## src/rtl/io_pwm_bank.sv

```systemverilog
// Memory-mapped six-channel PWM bank decoded from the memory-stage IO bus.
// Define IO_PWM_SHADOW_EN to double-buffer duty/period writes until the frame wraps.
module io_pwm_bank #(
   parameter int CNT_W = 22,
   parameter int NCH   = 6
) (
   input  logic             clock,
   input  logic             reset,
   input  logic             IOinsn,
   input  logic [31:0]      memAddr,
   input  logic [31:0]      dataIn,
   output logic [31:0]      dataOut,
   output logic [NCH-1:0]   JA
);

   typedef enum logic [1:0] {
      SEL_NONE    = 2'b00,
      SEL_WRITE   = 2'b01,
      SEL_READ    = 2'b10,
      SEL_INVALID = 2'b11
   } sel_e;

   localparam logic [3:0] OFF_PERIOD = 4'd6;
   localparam logic [3:0] OFF_EN     = 4'd7;
   localparam logic [3:0] OFF_CNT    = 4'd8;
   localparam logic [3:0] OFF_STATUS = 4'd9;

   sel_e             w_sel;
   logic [3:0]       w_off;
   logic             w_wr;
   logic             w_clr;
   logic [CNT_W-1:0] w_wdata;
   logic             w_run;
   logic [CNT_W-1:0] w_last;
   logic             w_wrap;
   logic [CNT_W-1:0] w_cnt_nxt;
   logic [NCH-1:0]   w_ja_nxt;
   logic             w_unused;

   logic [CNT_W-1:0] r_cnt;
   logic [CNT_W-1:0] r_period;
   logic [CNT_W-1:0] r_duty [NCH];
   logic [NCH-1:0]   r_en;
   logic             r_wrap_flag;
   logic [NCH-1:0]   r_ja;

   assign w_sel    = sel_e'(memAddr[13:12]);
   assign w_off    = memAddr[3:0];
   assign w_wr     = IOinsn && (w_sel == SEL_WRITE);
   assign w_clr    = IOinsn && (w_sel == SEL_READ) && (w_off == OFF_STATUS);
   assign w_wdata  = dataIn[CNT_W-1:0];
   assign w_unused = ^{memAddr[31:14], memAddr[11:4], dataIn[31:CNT_W]};

   // w_last underflows when the period is 0; w_run masks every use of it.
   assign w_run     = (r_period != '0);
   assign w_last    = r_period - 1'b1;
   assign w_wrap    = w_run && (r_cnt == w_last);
   assign w_cnt_nxt = (!w_run || (r_cnt >= w_last)) ? '0 : r_cnt + 1'b1;

   always_comb begin
      for (int i = 0; i < NCH; i++) begin
         w_ja_nxt[i] = w_run && r_en[i] && (r_cnt < r_duty[i]);
      end
   end

   // NOTE: sequential state uses non-blocking assignments so every register
   // samples the pre-edge values of its neighbours, independent of block order.
   always_ff @(posedge clock) begin
      if (reset) begin
         r_cnt       <= '0;
         r_en        <= '0;
         r_wrap_flag <= 1'b0;
         r_ja        <= '0;
      end else begin
         r_cnt <= w_cnt_nxt;
         r_ja  <= w_ja_nxt;
         if (w_wr && (w_off == OFF_EN)) begin
            r_en <= dataIn[NCH-1:0];
         end
         // A wrap outranks a clearing read landing in the same cycle.
         if (w_wrap) begin
            r_wrap_flag <= 1'b1;
         end else if (w_clr) begin
            r_wrap_flag <= 1'b0;
         end
      end
   end

`ifdef IO_PWM_SHADOW_EN
   logic [CNT_W-1:0] r_period_pend;
   logic [CNT_W-1:0] r_duty_pend [NCH];
   logic [CNT_W-1:0] w_period_fwd;
   logic [CNT_W-1:0] w_duty_fwd [NCH];
   logic             w_load;

   // Pending values with this cycle's write folded in, so a write that
   // coincides with the wrap still lands in the next frame.
   always_comb begin
      w_period_fwd = r_period_pend;
      w_duty_fwd   = r_duty_pend;
      if (w_wr && (w_off == OFF_PERIOD)) begin
         w_period_fwd = w_wdata;
      end
      for (int i = 0; i < NCH; i++) begin
         if (w_wr && (w_off == 4'(i))) begin
            w_duty_fwd[i] = w_wdata;
         end
      end
   end

   assign w_load = w_wrap || !w_run;

   // NOTE: the duty bank is a handful of flops rather than a RAM, so it is
   // reset explicitly like any other register.
   always_ff @(posedge clock) begin
      if (reset) begin
         r_period_pend <= '0;
         r_period      <= '0;
         for (int i = 0; i < NCH; i++) begin
            r_duty_pend[i] <= '0;
            r_duty[i]      <= '0;
         end
      end else begin
         r_period_pend <= w_period_fwd;
         r_duty_pend   <= w_duty_fwd;
         if (w_load) begin
            r_period <= w_period_fwd;
            r_duty   <= w_duty_fwd;
         end
      end
   end
`else
   // NOTE: the duty bank is a handful of flops rather than a RAM, so it is
   // reset explicitly like any other register.
   always_ff @(posedge clock) begin
      if (reset) begin
         r_period <= '0;
         for (int i = 0; i < NCH; i++) begin
            r_duty[i] <= '0;
         end
      end else if (w_wr) begin
         if (w_off == OFF_PERIOD) begin
            r_period <= w_wdata;
         end
         for (int i = 0; i < NCH; i++) begin
            if (w_off == 4'(i)) begin
               r_duty[i] <= w_wdata;
            end
         end
      end
   end
`endif

   // NOTE: dataOut gets its default before the case so no path leaves it
   // unassigned and no latch is inferred.
   always_comb begin
      dataOut = '0;
      if (w_sel == SEL_READ) begin
         case (w_off)
            OFF_PERIOD: dataOut = 32'(r_period);
            OFF_EN:     dataOut = 32'(r_en);
            OFF_CNT:    dataOut = 32'(r_cnt);
            OFF_STATUS: dataOut = {31'b0, r_wrap_flag};
            default: begin
               for (int i = 0; i < NCH; i++) begin
                  if (w_off == 4'(i)) begin
                     dataOut = 32'(r_duty[i]);
                  end
               end
            end
         endcase
      end
   end

   assign JA = r_ja;

endmodule

```

## config.mk

```make
export PLATFORM = asap7
export DESIGN_NAME = io_pwm_bank
export DESIGN_NICKNAME = d
export VERILOG_FILES = /design/src/rtl/io_pwm_bank.sv
export SDC_FILE = /design/constraint.sdc
export NUM_CORES = 1
export LEC_CHECK = 0
export BUFFER_PORTS_ARGS = -buffer_cell BUFx2_ASAP7_75t_R
export CAP_MARGIN = 0
export CORE_MARGIN = 0.75
export CORE_UTILIZATION = 55
export CORNER = BC
export CTS_BUF_LIST = BUFx4_ASAP7_75t_R
export DETAILED_ROUTE_END_ITERATION = 16
export GPL_TIMING_DRIVEN = 0
export PLACE_DENSITY = 0.79
export SETUP_SLACK_MARGIN = 40.0
export SLEW_MARGIN = 20
export SYNTH_ARGS = -nofsm -noshare
export SYNTH_HDL_FRONTEND = slang
export SYNTH_SLANG_ARGS = --single-unit
```

## constraint.sdc

```tcl
# times in ps, capacitances in fF
create_clock -name clock -period 360 [get_ports clock]
set_input_delay 18 -clock clock [delete_from_list [all_inputs] [get_ports clock]]
set_output_delay 18 -clock clock [all_outputs]
set_load 5 [all_outputs]
```

==> flow_summary.yaml, run 1 <==
floorplanning:
  ioPinCount: 105
  start_util: 0.5583
  rows: 64
  coreArea_um2: 301.4
  die-height_um: 18.99
  die_area_um2: 360.7
  die_x_um: 18.99
final_layout:
  nets: 1556
  stdcell_area_um2: 187.8
  area_delta_synth_final_pct: 11.60
  nFillCells: 1638
  diodes: 0
  drive_gt1_frac: 0.3808
power_and_ir_drop:
  p_sw_frac: 0.2934
  p_sw_uw: 417.2
  totalPowerFinal_mw: 1.422
  leakage_nw: 134.9
  internal_power_mw: 1.005
  ir_worst_vdd_uv: 2699
  power_density_nw_per_um2: 7572
  combPwrFrac: 0.121
  clkPwrFrac: 0.320
  pwr-share-seq: 0.559
placed_design:
  gp_congestion: 0.6466
  placedInstanceArea_um2: 176.6
  io_buffers: 55
  dp_hpwl_mm: 3.784
clock_tree:
  clk_pin_slew_ps: 25
  root_buffer: "BUFx4"
  htree_levels: 4
  worstSkewPairLatency_ps: 62
  cts_buffers: 17
  cts_tree: "done"
  clock-sinks: 189
  cts_buffer_depth: 2
worst_setup_path:
  crit_type: "flop to flop"
  reg2regPathDepth: 12
  worstPathRequired_ps: 419
  cp-start-kind: "flop"
  worstReg2RegEnd: "r_cnt[5]"
  rrSetupSlack_ps: 11
  critPathArrivalTime_ps: 408
  worstReg2RegStart: "r_period[6]"
  endpoint_kind: "flop"
  crit_fanout: 9
timing:
  max_freq_mhz: 2864
  setup_tns_ps: 0
  min_period_over_period: 0.9699
  finClkSkew_ps: 5.761
  final_max_slew_viol_count: 0
  hold_viol: 0
  setup_viol: 0
  worstMarginPinSlew_ps: 68.79
  rsz0062_at_grt: "yes"
  slew_headroom: 0.7850
  period_minus_slack_ps: 349.2
yosys:
  synthFlopType: "DFFHQNx1"
  synthCells: 1328
  syn_area_um2: 168.3
  synthArstFlopShare: 0
  yosys.cell_types.count: 41
  ys_ff_latch: 189
  synth.avg_cell_area_um2: 0.1267
  yosysSeqAreaShare: 0.3275
  synth.yosys.warnings: 1
global_route:
  grt_max_degree: 17
  overflow: 0
  grt_pass1_vias: 12910
  grt_usage: 0.1718
  grt_pass1_wl_mm: 7.507
route:
  drc: 0
  ant_nets: 0
  num_vias: 14990
  routed_wirelength_mm: 5.231
  drt_pre_antenna_iters: 5
  avgViaCountPerCell: 9.194
  wire_per_inst_um: 3.209
  drt_iter0_markers: 570
outcome:
  outcome: "finished, final reports clean"
min_path:
  whs_endpoint: "r_duty[0][1]"
  hold_path.class: "primary input to flop"
  hold_path_depth: 4
  min_from: "dataIn[1]"
flow_run:
  maxCapViolCount: 0
## power by group through the flow
stage | clock (mW) | sequential (mW) | combinational [mW]
after floorplan | 0 | 0.827 | 0.103
after detailed placement | 0 | 0.827 | 0.146
after global routing | 0.467 | 0.795 | 0.176
after global placement | 0 | 0.827 | 0.144
final | 0.455 | 0.795 | 0.173
after CTS | 0.445 | 0.794 | 0.166
## worst max path at each step
stage                startpoint   endpoint  slack (ps)  cells past startpoint
floorplan              r_cnt[4]  r_cnt[21]           9                     11
global placement    r_period[0]  r_cnt[16]         -35                     12
detailed placement  r_period[0]  r_cnt[12]         -37                     12
CTS                 r_period[0]  r_cnt[16]          11                     12
global route        r_period[6]  r_cnt[21]           9                     12
finish              r_period[6]   r_cnt[5]          11                     12
## flip-flops by register name (all words and copies together), names as in the netlist
name and count:
r_duty 132, r_cnt 22, r_period 22, JA 6
r_en 6, r_wrap_flag 1
## synthesized netlist by cell type (all sizes together), types with 30 or more instances
| cell | count | area share |
|---|---|---|
| INV | 190 | 0.049 |
| DFFHQN | 189 | 0.33 |
| AO32 | 156 | 0.11 |
| BUF | 122 | 0.054 |
| AND2 | 64 | 0.034 |
| NAND2 | 56 | 0.029 |
| OA211 | 52 | 0.036 |
| AND3 | 46 | 0.024 |
| MAJ | 45 | 0.035 |
| AO21 | 44 | 0.023 |
| XNOR2 | 39 | 0.037 |
| AO22 | 36 | 0.028 |
| OR4 | 33 | 0.020 |
| AOI21 | 32 | 0.022 |
| OAI22 | 30 | 0.026 |
## through the flow
| step | utilization | setup WS (ps) | cells | hold WS [ps] |
|---|---|---|---|---|
| floorplan | - | 8.588 | 1337 | 23.20 |
| global placement | 0.5860 | -34.71 | 1520 | 43.08 |
| detailed placement | 0.5860 | -37.19 | 1520 | 43.13 |
| CTS | 0.6200 | 11.50 | 1622 | 0.1338 |
| global route | 0.6231 | 9.048 | 1630 | -0.06562 |
| finish | 0.6231 | 10.84 | 1630 | 2.277 |
## final cells by class
| class | count | area (um^2) | area share |
|---|---|---|---|
| buffer | 122 | 9.929 | 0.05287 |
| clock buffer | 18 | 1.837 | 0.009782 |
| clock inverter | 14 | 1.210 | 0.006444 |
| inverter | 190 | 8.325 | 0.04433 |
| multi-input combinational | 826 | 96.97 | 0.5163 |
| sequential | 189 | 55.21 | 0.2940 |
| tap | 128 | 3.732 | 0.01987 |
| tie | 10 | 0.4374 | 0.002329 |
| timing repair buffer | 133 | 10.15 | 0.05403 |
## cells by family after synthesis
logic type	count (synthesis)	share of synthesized area
other cells	1	0.0002599
simple gates	274	0.1502
buf+inv	312	0.1034
compound gates	447	0.3262
flops	189	0.3275
xor+xnor	60	0.05727
fa+ha+maj	45	0.03509
## metal layers
metal,vias to the layer above,wire (um),GRT usage
M6,0,6,0
M5,4,167,0.04368
M2,7995,1548,0.3737
M4,193,970,0.07311
M1,5224,-,-
M7,-,0,0
M3,1570,2537,0.3473
## what timing repair did
item	in CTS	in global routing
hold endpoints to repair	161	2
pin swaps	15	11
gates resized for setup	38	6
hold buffers	49	2
setup buffers	20	6
endpoints found under the setup margin	23	24
gates cloned	1	0
## placed cells by master (no fill, tap or decap), types with 5 or more instances in the layout
master and n:
AO221x1 18, OAI21x1 15, AND3x1 45, OA222x2 8, OR3x1 18, OR5x1 5
OR4x1 33, BUFx2 215, AO21x1 44, DFFHQNx1 182, AOI22x1 16, AND2x4 8
AND2x2 56, XNOR2x2 38, NOR2x1 18, OA21x2 11, AOI21x1 32, OA211x2 52
AO22x1 36, NAND2x1 56, MAJx2 45, OAI22x1 30, DFFHQNx2 7, BUFx3 28
OR2x2 8, OA22x2 19, BUFx6f 9, TIELOx1 10, INVx1 189, AND4x1 13
BUFx4 18, AO32x1 156, XOR2x2 21
## worst max-delay path, cell delays in order (launching register included)
cell and delay (ps):
DFFHQNx2 55, AND3x1 24, BUFx6f 17, AND5x2 38, AND4x1 31, OA31x2 22
OA211x2 19, NOR2x1 10, OR5x1 34, AO21x1 24, AND3x4 25, BUFx12f 18
AND2x4 16
Note: power is estimated with default switching activity, not from simulation.
==> run 2, diff against run 1 <==
--- a/config.mk
+++ b/config.mk
@@ -5,7 +5,7 @@
 export SDC_FILE = /design/constraint.sdc
 export NUM_CORES = 1
 export LEC_CHECK = 0
-export BUFFER_PORTS_ARGS = -buffer_cell BUFx2_ASAP7_75t_R
+export BUFFER_PORTS_ARGS = -buffer_cell BUFx4_ASAP7_75t_R
 export CAP_MARGIN = 0
 export CORE_MARGIN = 0.75
 export CORE_UTILIZATION = 55
==> flow_summary.yaml, run 2 (synthesized netlist as in run 1, its figures left out) <==
outcome:
  outcome: "finished, final reports clean"
final_layout:
  final_common_cell: "INVx1"
  nets: 1558
  layout_common_cells: "INVx1, DFFHQNx1, BUFx2, AO32x1, BUFx4"
  top_register: "r_duty"
  area_delta_synth_final_pct: 13.65
  drive_gt1_frac: 0.3816
  reg_top3: "r_duty (132), r_cnt (22), r_period (22)"
  layout.cells.non_filler: 1632
  largest_register_ffs: 132
  diodes: 0
worst_setup_path:
  worstPathRequired_ps: 421
  critPathArrivalTime_ps: 404
  worstReg2RegStart: "r_period[10]"
  crit_fanout: 5
  crit_type: "flop to flop"
  rrSetupSlack_ps: 17
  endpoint_kind: "flop"
  reg2regPathDepth: 11
  cp-start-kind: "flop"
  critPathLaunch: "r_period[10]"
clock_tree:
  clk_pin_slew_ps: 27
  cts_tree: "done"
  worstSkewPairLatency_ps: 63
  htree_levels: 4
  cts_buffer_depth: 2
  root_buffer: "BUFx4"
  clock-sinks: 189
  cts_buffers: 17
timing:
  holdWs_ps: 4.464
  final_max_slew_viol_count: 0
  fin_ws_ps: 17.37
  max_freq_mhz: 2919
  worstMarginPinSlew_ps: 66.81
  slew_headroom: 0.7912
  setup_viol: 0
  period_minus_slack_ps: 342.6
  finClkSkew_ps: 6.625
  hold_viol: 0
  min_period_over_period: 0.9517
  rsz0062_at_grt: "yes"
  setup_tns_ps: 0
min_path:
  min_from: "dataIn[3]"
  hold_path.class: "primary input to flop"
  hold_path_depth: 4
placed_design:
  dp_cells: 1520
  dp_slack_ps: -34.37
  dp_hpwl_mm: 3.751
  io_buffers: 55
  gp_congestion: 0.6502
route:
  drt_pre_antenna_iters: 7
  wire_per_inst_um: 3.243
  drc: 0
  avgViaCountPerCell: 9.219
  ant_nets: 0
  drt_iter0_markers: 531
  num_vias: 15050
  routed_wirelength_mm: 5.292
global_route:
  overflow: 0
  grt_usage: 0.1735
  grt_max_degree: 19
  grt_pass1_wl_mm: 7.587
  grt_pass1_vias: 12950
floorplanning:
  start_util: 0.5583
  coreArea_um2: 301.4
  die_x_um: 18.99
  die-height_um: 18.99
  ioPinCount: 105
  rows: 64
  die_area_um2: 360.7
power_and_ir_drop:
  leakage_nw: 137.7
  p_sw_uw: 444.1
  p_sw_frac: 0.3045
  internal_power_mw: 1.014
  combPwrFrac: 0.122
  clkPwrFrac: 0.333
  totalPowerFinal_mw: 1.458
  pwr-share-seq: 0.545
  power_density_nw_per_um2: 7625
  ir_worst_vdd_uv: 3071
flow_run:
  maxCapViolCount: 0
==> run 2: cell types whose count changed in the layout (fill, tap and decap cells not counted), sizes merged <==
cell and change:
BUF +1, CKINVDC +6, INV -5
==> run 2: area by class of cell <==
cell class | instances | area [um^2]
Fill cell | 1563 | 110.2
Multi-Input combinational cell | 826 | 97.10
Sequential cell | 189 | 55.20
Timing Repair Buffer | 135 | 12.01
Buffer | 122 | 9.871
Inverter | 190 | 8.311
Tap cell | 128 | 3.732
Clock inverter | 15 | 2.843
Clock buffer | 17 | 1.735
Tie cell | 10 | 0.4374
==> run 2: per-stage QoR <==
stage,cell area [um^2],util
finish,191.2,0.6345
global route,191.2,0.6345
CTS,190.2,0.6310
detailed placement,178.2,0.5913
global placement,178.2,0.5913
floorplan,168.9,-
==> run 2: power groups by stage <==
stage	Clock (mW)	Sequential (mW)	Combinational, mW
after floorplan	0	0.827	0.103
after global placement	0	0.827	0.149
after detailed placement	0	0.827	0.150
after CTS	0.477	0.794	0.171
after global routing	0.500	0.795	0.180
final	0.486	0.795	0.177
==> run 2: metal layers <==
metal / wire length [um] / vias up / part of all wire / GRT usage
M6: 8 / 0 / 0.0015 / 0
M4: 1028 / 201 / 0.19 / 0.06933
M5: 163 / 8 / 0.031 / 0.03704
M7: 0 / - / 0 / 0
M3: 2579 / 1690 / 0.49 / 0.3566
M2: 1511 / 7920 / 0.29 / 0.3811
M1: - / 5227 / - / -
==> run 2: path summary, 6_finish.rpt <==
kind,endpoint
max,r_cnt[17]
min reg2reg,r_duty[0][16]
max reg2reg,r_cnt[17]
min,r_period[3]
==> run 2: what timing repair did <==
action | 4_1_cts | 5_1_grt
setup endpoints to repair | 23 | 22
resized for setup | 38 | 4
endpoints found under the hold margin | 161 | 0
hold buffers | 49 | 0
pin swaps | 15 | 12
setup buffers | 21 | 9
gates cloned | 1 | 0
==> run 2: critical path: stages, from the launching register on <==
cell      delay, ps
DFFHQNx1         58
AND5x2           37
AND5x2           36
AND4x1           31
OA31x2           22
OA211x2          19
NOR2x1           10
OR5x1            35
AO21x1           24
AND3x4           25
BUFx12f          17
AND2x4           16
==> run 3, diff against run 2 <==
--- a/config.mk
+++ b/config.mk
@@ -14,6 +14,7 @@
 export DETAILED_ROUTE_END_ITERATION = 16
 export GPL_TIMING_DRIVEN = 0
 export PLACE_DENSITY = 0.79
+export RECOVER_POWER = 100
 export SETUP_SLACK_MARGIN = 40.0
 export SLEW_MARGIN = 20
 export SYNTH_ARGS = -nofsm -noshare
==> flow_summary.yaml, run 3 (synthesized netlist as in run 1, its figures left out) <==
global_route:
  grt_pass1_vias: 12950
  grt_usage: 0.1735
  grt_pass1_wl_mm: 7.587
  overflow: 0
  grt_max_degree: 19
worst_setup_path:
  crit_fanout: 9
  critPathSlowestCell: "DFFHQNx1"
  cp-start-kind: "flop"
  critPathArrivalTime_ps: 408
  endpoint_kind: "flop"
  cp_num_buf_inv: 2
  reg2regPathDepth: 12
  crit_chain: "AND3x1 > BUFx6f > AND5x2 > AND4x1 > OA31x2 > OA211x2 > NOR2x1 > OR5x1 > AO21x1 > AND3x4 > BUFx12f > AND2x2"
  crit_family: "simple AND/OR/NAND/NOR gates"
  path_depth: 12
  slowest_delay_ps: 60
  crit_type: "flop to flop"
  worstPathRequired_ps: 421
power_and_ir_drop:
  power_density_nw_per_um2: 7640
  totalPowerFinal_mw: 1.458
  ir_worst_vdd_uv: 3067
  leakage_nw: 136.9
min_path:
  hold_path.class: "primary input to flop"
  hold_path_depth: 4
placed_design:
  gp_congestion: 0.6502
  placedInstanceArea_um2: 178.2
  io_buffers: 55
  dp_cells: 1520
  dp_hpwl_mm: 3.751
final_layout:
  nFillCells: 1569
  largest_register_ffs: 132
  layout.cells.non_filler: 1632
  stdcell_area_um2: 190.8
  area_delta_synth_final_pct: 13.37
  nets: 1558
  reg_top3: "r_duty (132), r_cnt (22), r_period (22)"
  top_register: "r_duty"
  multi_input_area_um2: 96.75
  drive_gt1_frac: 0.3810
  layout_common_cells: "INVx1, DFFHQNx1, BUFx2, AO32x1, BUFx4"
  diodes: 0
  final_common_cell: "INVx1"
  seq_area_um2: 55.19
route:
  num_vias: 15160
  drt_iter0_markers: 514
  drt_pre_antenna_iters: 5
  avgViaCountPerCell: 9.286
  drc: 0
  routed_wirelength_mm: 5.291
  wire_per_inst_um: 3.242
  ant_nets: 0
floorplanning:
  die-height_um: 18.99
  coreArea_um2: 301.4
  die_area_um2: 360.7
  die_x_um: 18.99
  rows: 64
  ioPinCount: 105
  start_util: 0.5583
clock_tree:
  clock-sinks: 189
  cts_buffer_depth: 2
  htree_levels: 4
  clk_pin_slew_ps: 26
  cts_buffers: 17
  cts_tree: "done"
  worstSkewPairLatency_ps: 64
  root_buffer: "BUFx4"
timing:
  hold_viol: 0
  slew_headroom: 0.7887
  worstMarginPinSlew_ps: 67.61
  finClkSkew_ps: 7.305
  period_minus_slack_ps: 347.7
  max_freq_mhz: 2876
  rsz0062_at_grt: "yes"
  setup_viol: 0
  holdWs_ps: 5.018
  min_period_over_period: 0.9659
  final_max_slew_viol_count: 0
flow_run:
  maxCapViolCount: 0
outcome:
  outcome: "finished, final reports clean"
## run 3: final timing paths
path,from,endpoint,slack (ps)
worst max-delay path,r_period[7],r_cnt[17],12
worst min-delay path,dataIn[21],r_duty[4][21],5
worst max register to register,r_period[7],r_cnt[17],12
worst min register to register,r_duty[0][16],r_duty[0][16],46
## run 3: layer usage
metal	vias up	routed length, um	GRT usage
M7	-	0	0
M6	0	14	0
M5	12	175	0.03704
M4	213	1008	0.06933
M3	1692	2567	0.3566
M2	8011	1526	0.3811
M1	5227	-	-
## run 3: final cells by class
cell class | instances | area share
Multi-Input combinational cell | 826 | 0.5071
Sequential cell | 189 | 0.2893
Timing Repair Buffer | 135 | 0.06267
Buffer | 122 | 0.05151
Inverter | 190 | 0.04356
Tap cell | 128 | 0.01956
Clock inverter | 15 | 0.01490
Clock buffer | 17 | 0.009094
Tie cell | 10 | 0.002293
## run 3: worst reg2reg max path, stage by stage, from the launching register on
cell and delay, ps:
DFFHQNx1 60, AND3x1 24, BUFx6f 17, AND5x2 36, AND4x1 32, OA31x2 22
OA211x2 19, NOR2x1 10, OR5x1 35, AO21x1 25, AND3x4 26, BUFx12f 20
AND2x2 20
## run 3: metrics by stage
stage | util | TNS (ps) | setup slack, ps
final | 0.6330 | 0 | 12.27
after global routing | 0.6330 | 0 | 11.85
after CTS | 0.6310 | 0 | 20.88
after detailed placement | 0.5913 | -575.4 | -34.37
after global placement | 0.5913 | -560.0 | -33.48
after floorplan | - | 0 | 8.588
## run 3: what timing repair did
item                                    in CTS  in global routing
hold buffers                                49                  0
setup buffers                               21                  9
cloned                                       1                  0
pin swaps                                   15                 12
resized for setup                           38                  4
endpoints found under the setup margin      23                 22
hold endpoints to repair                   161                  0
## run 3: report_power, final
group	internal (mW)	total [mW]	switching (mW)	leakage [nW]
Sequential	0.791	0.795	0.00373	31.4
Combinational	0.0724	0.176	0.104	103
Clock	0.150	0.487	0.336	2.56
Total	1.01	1.46	0.444	137
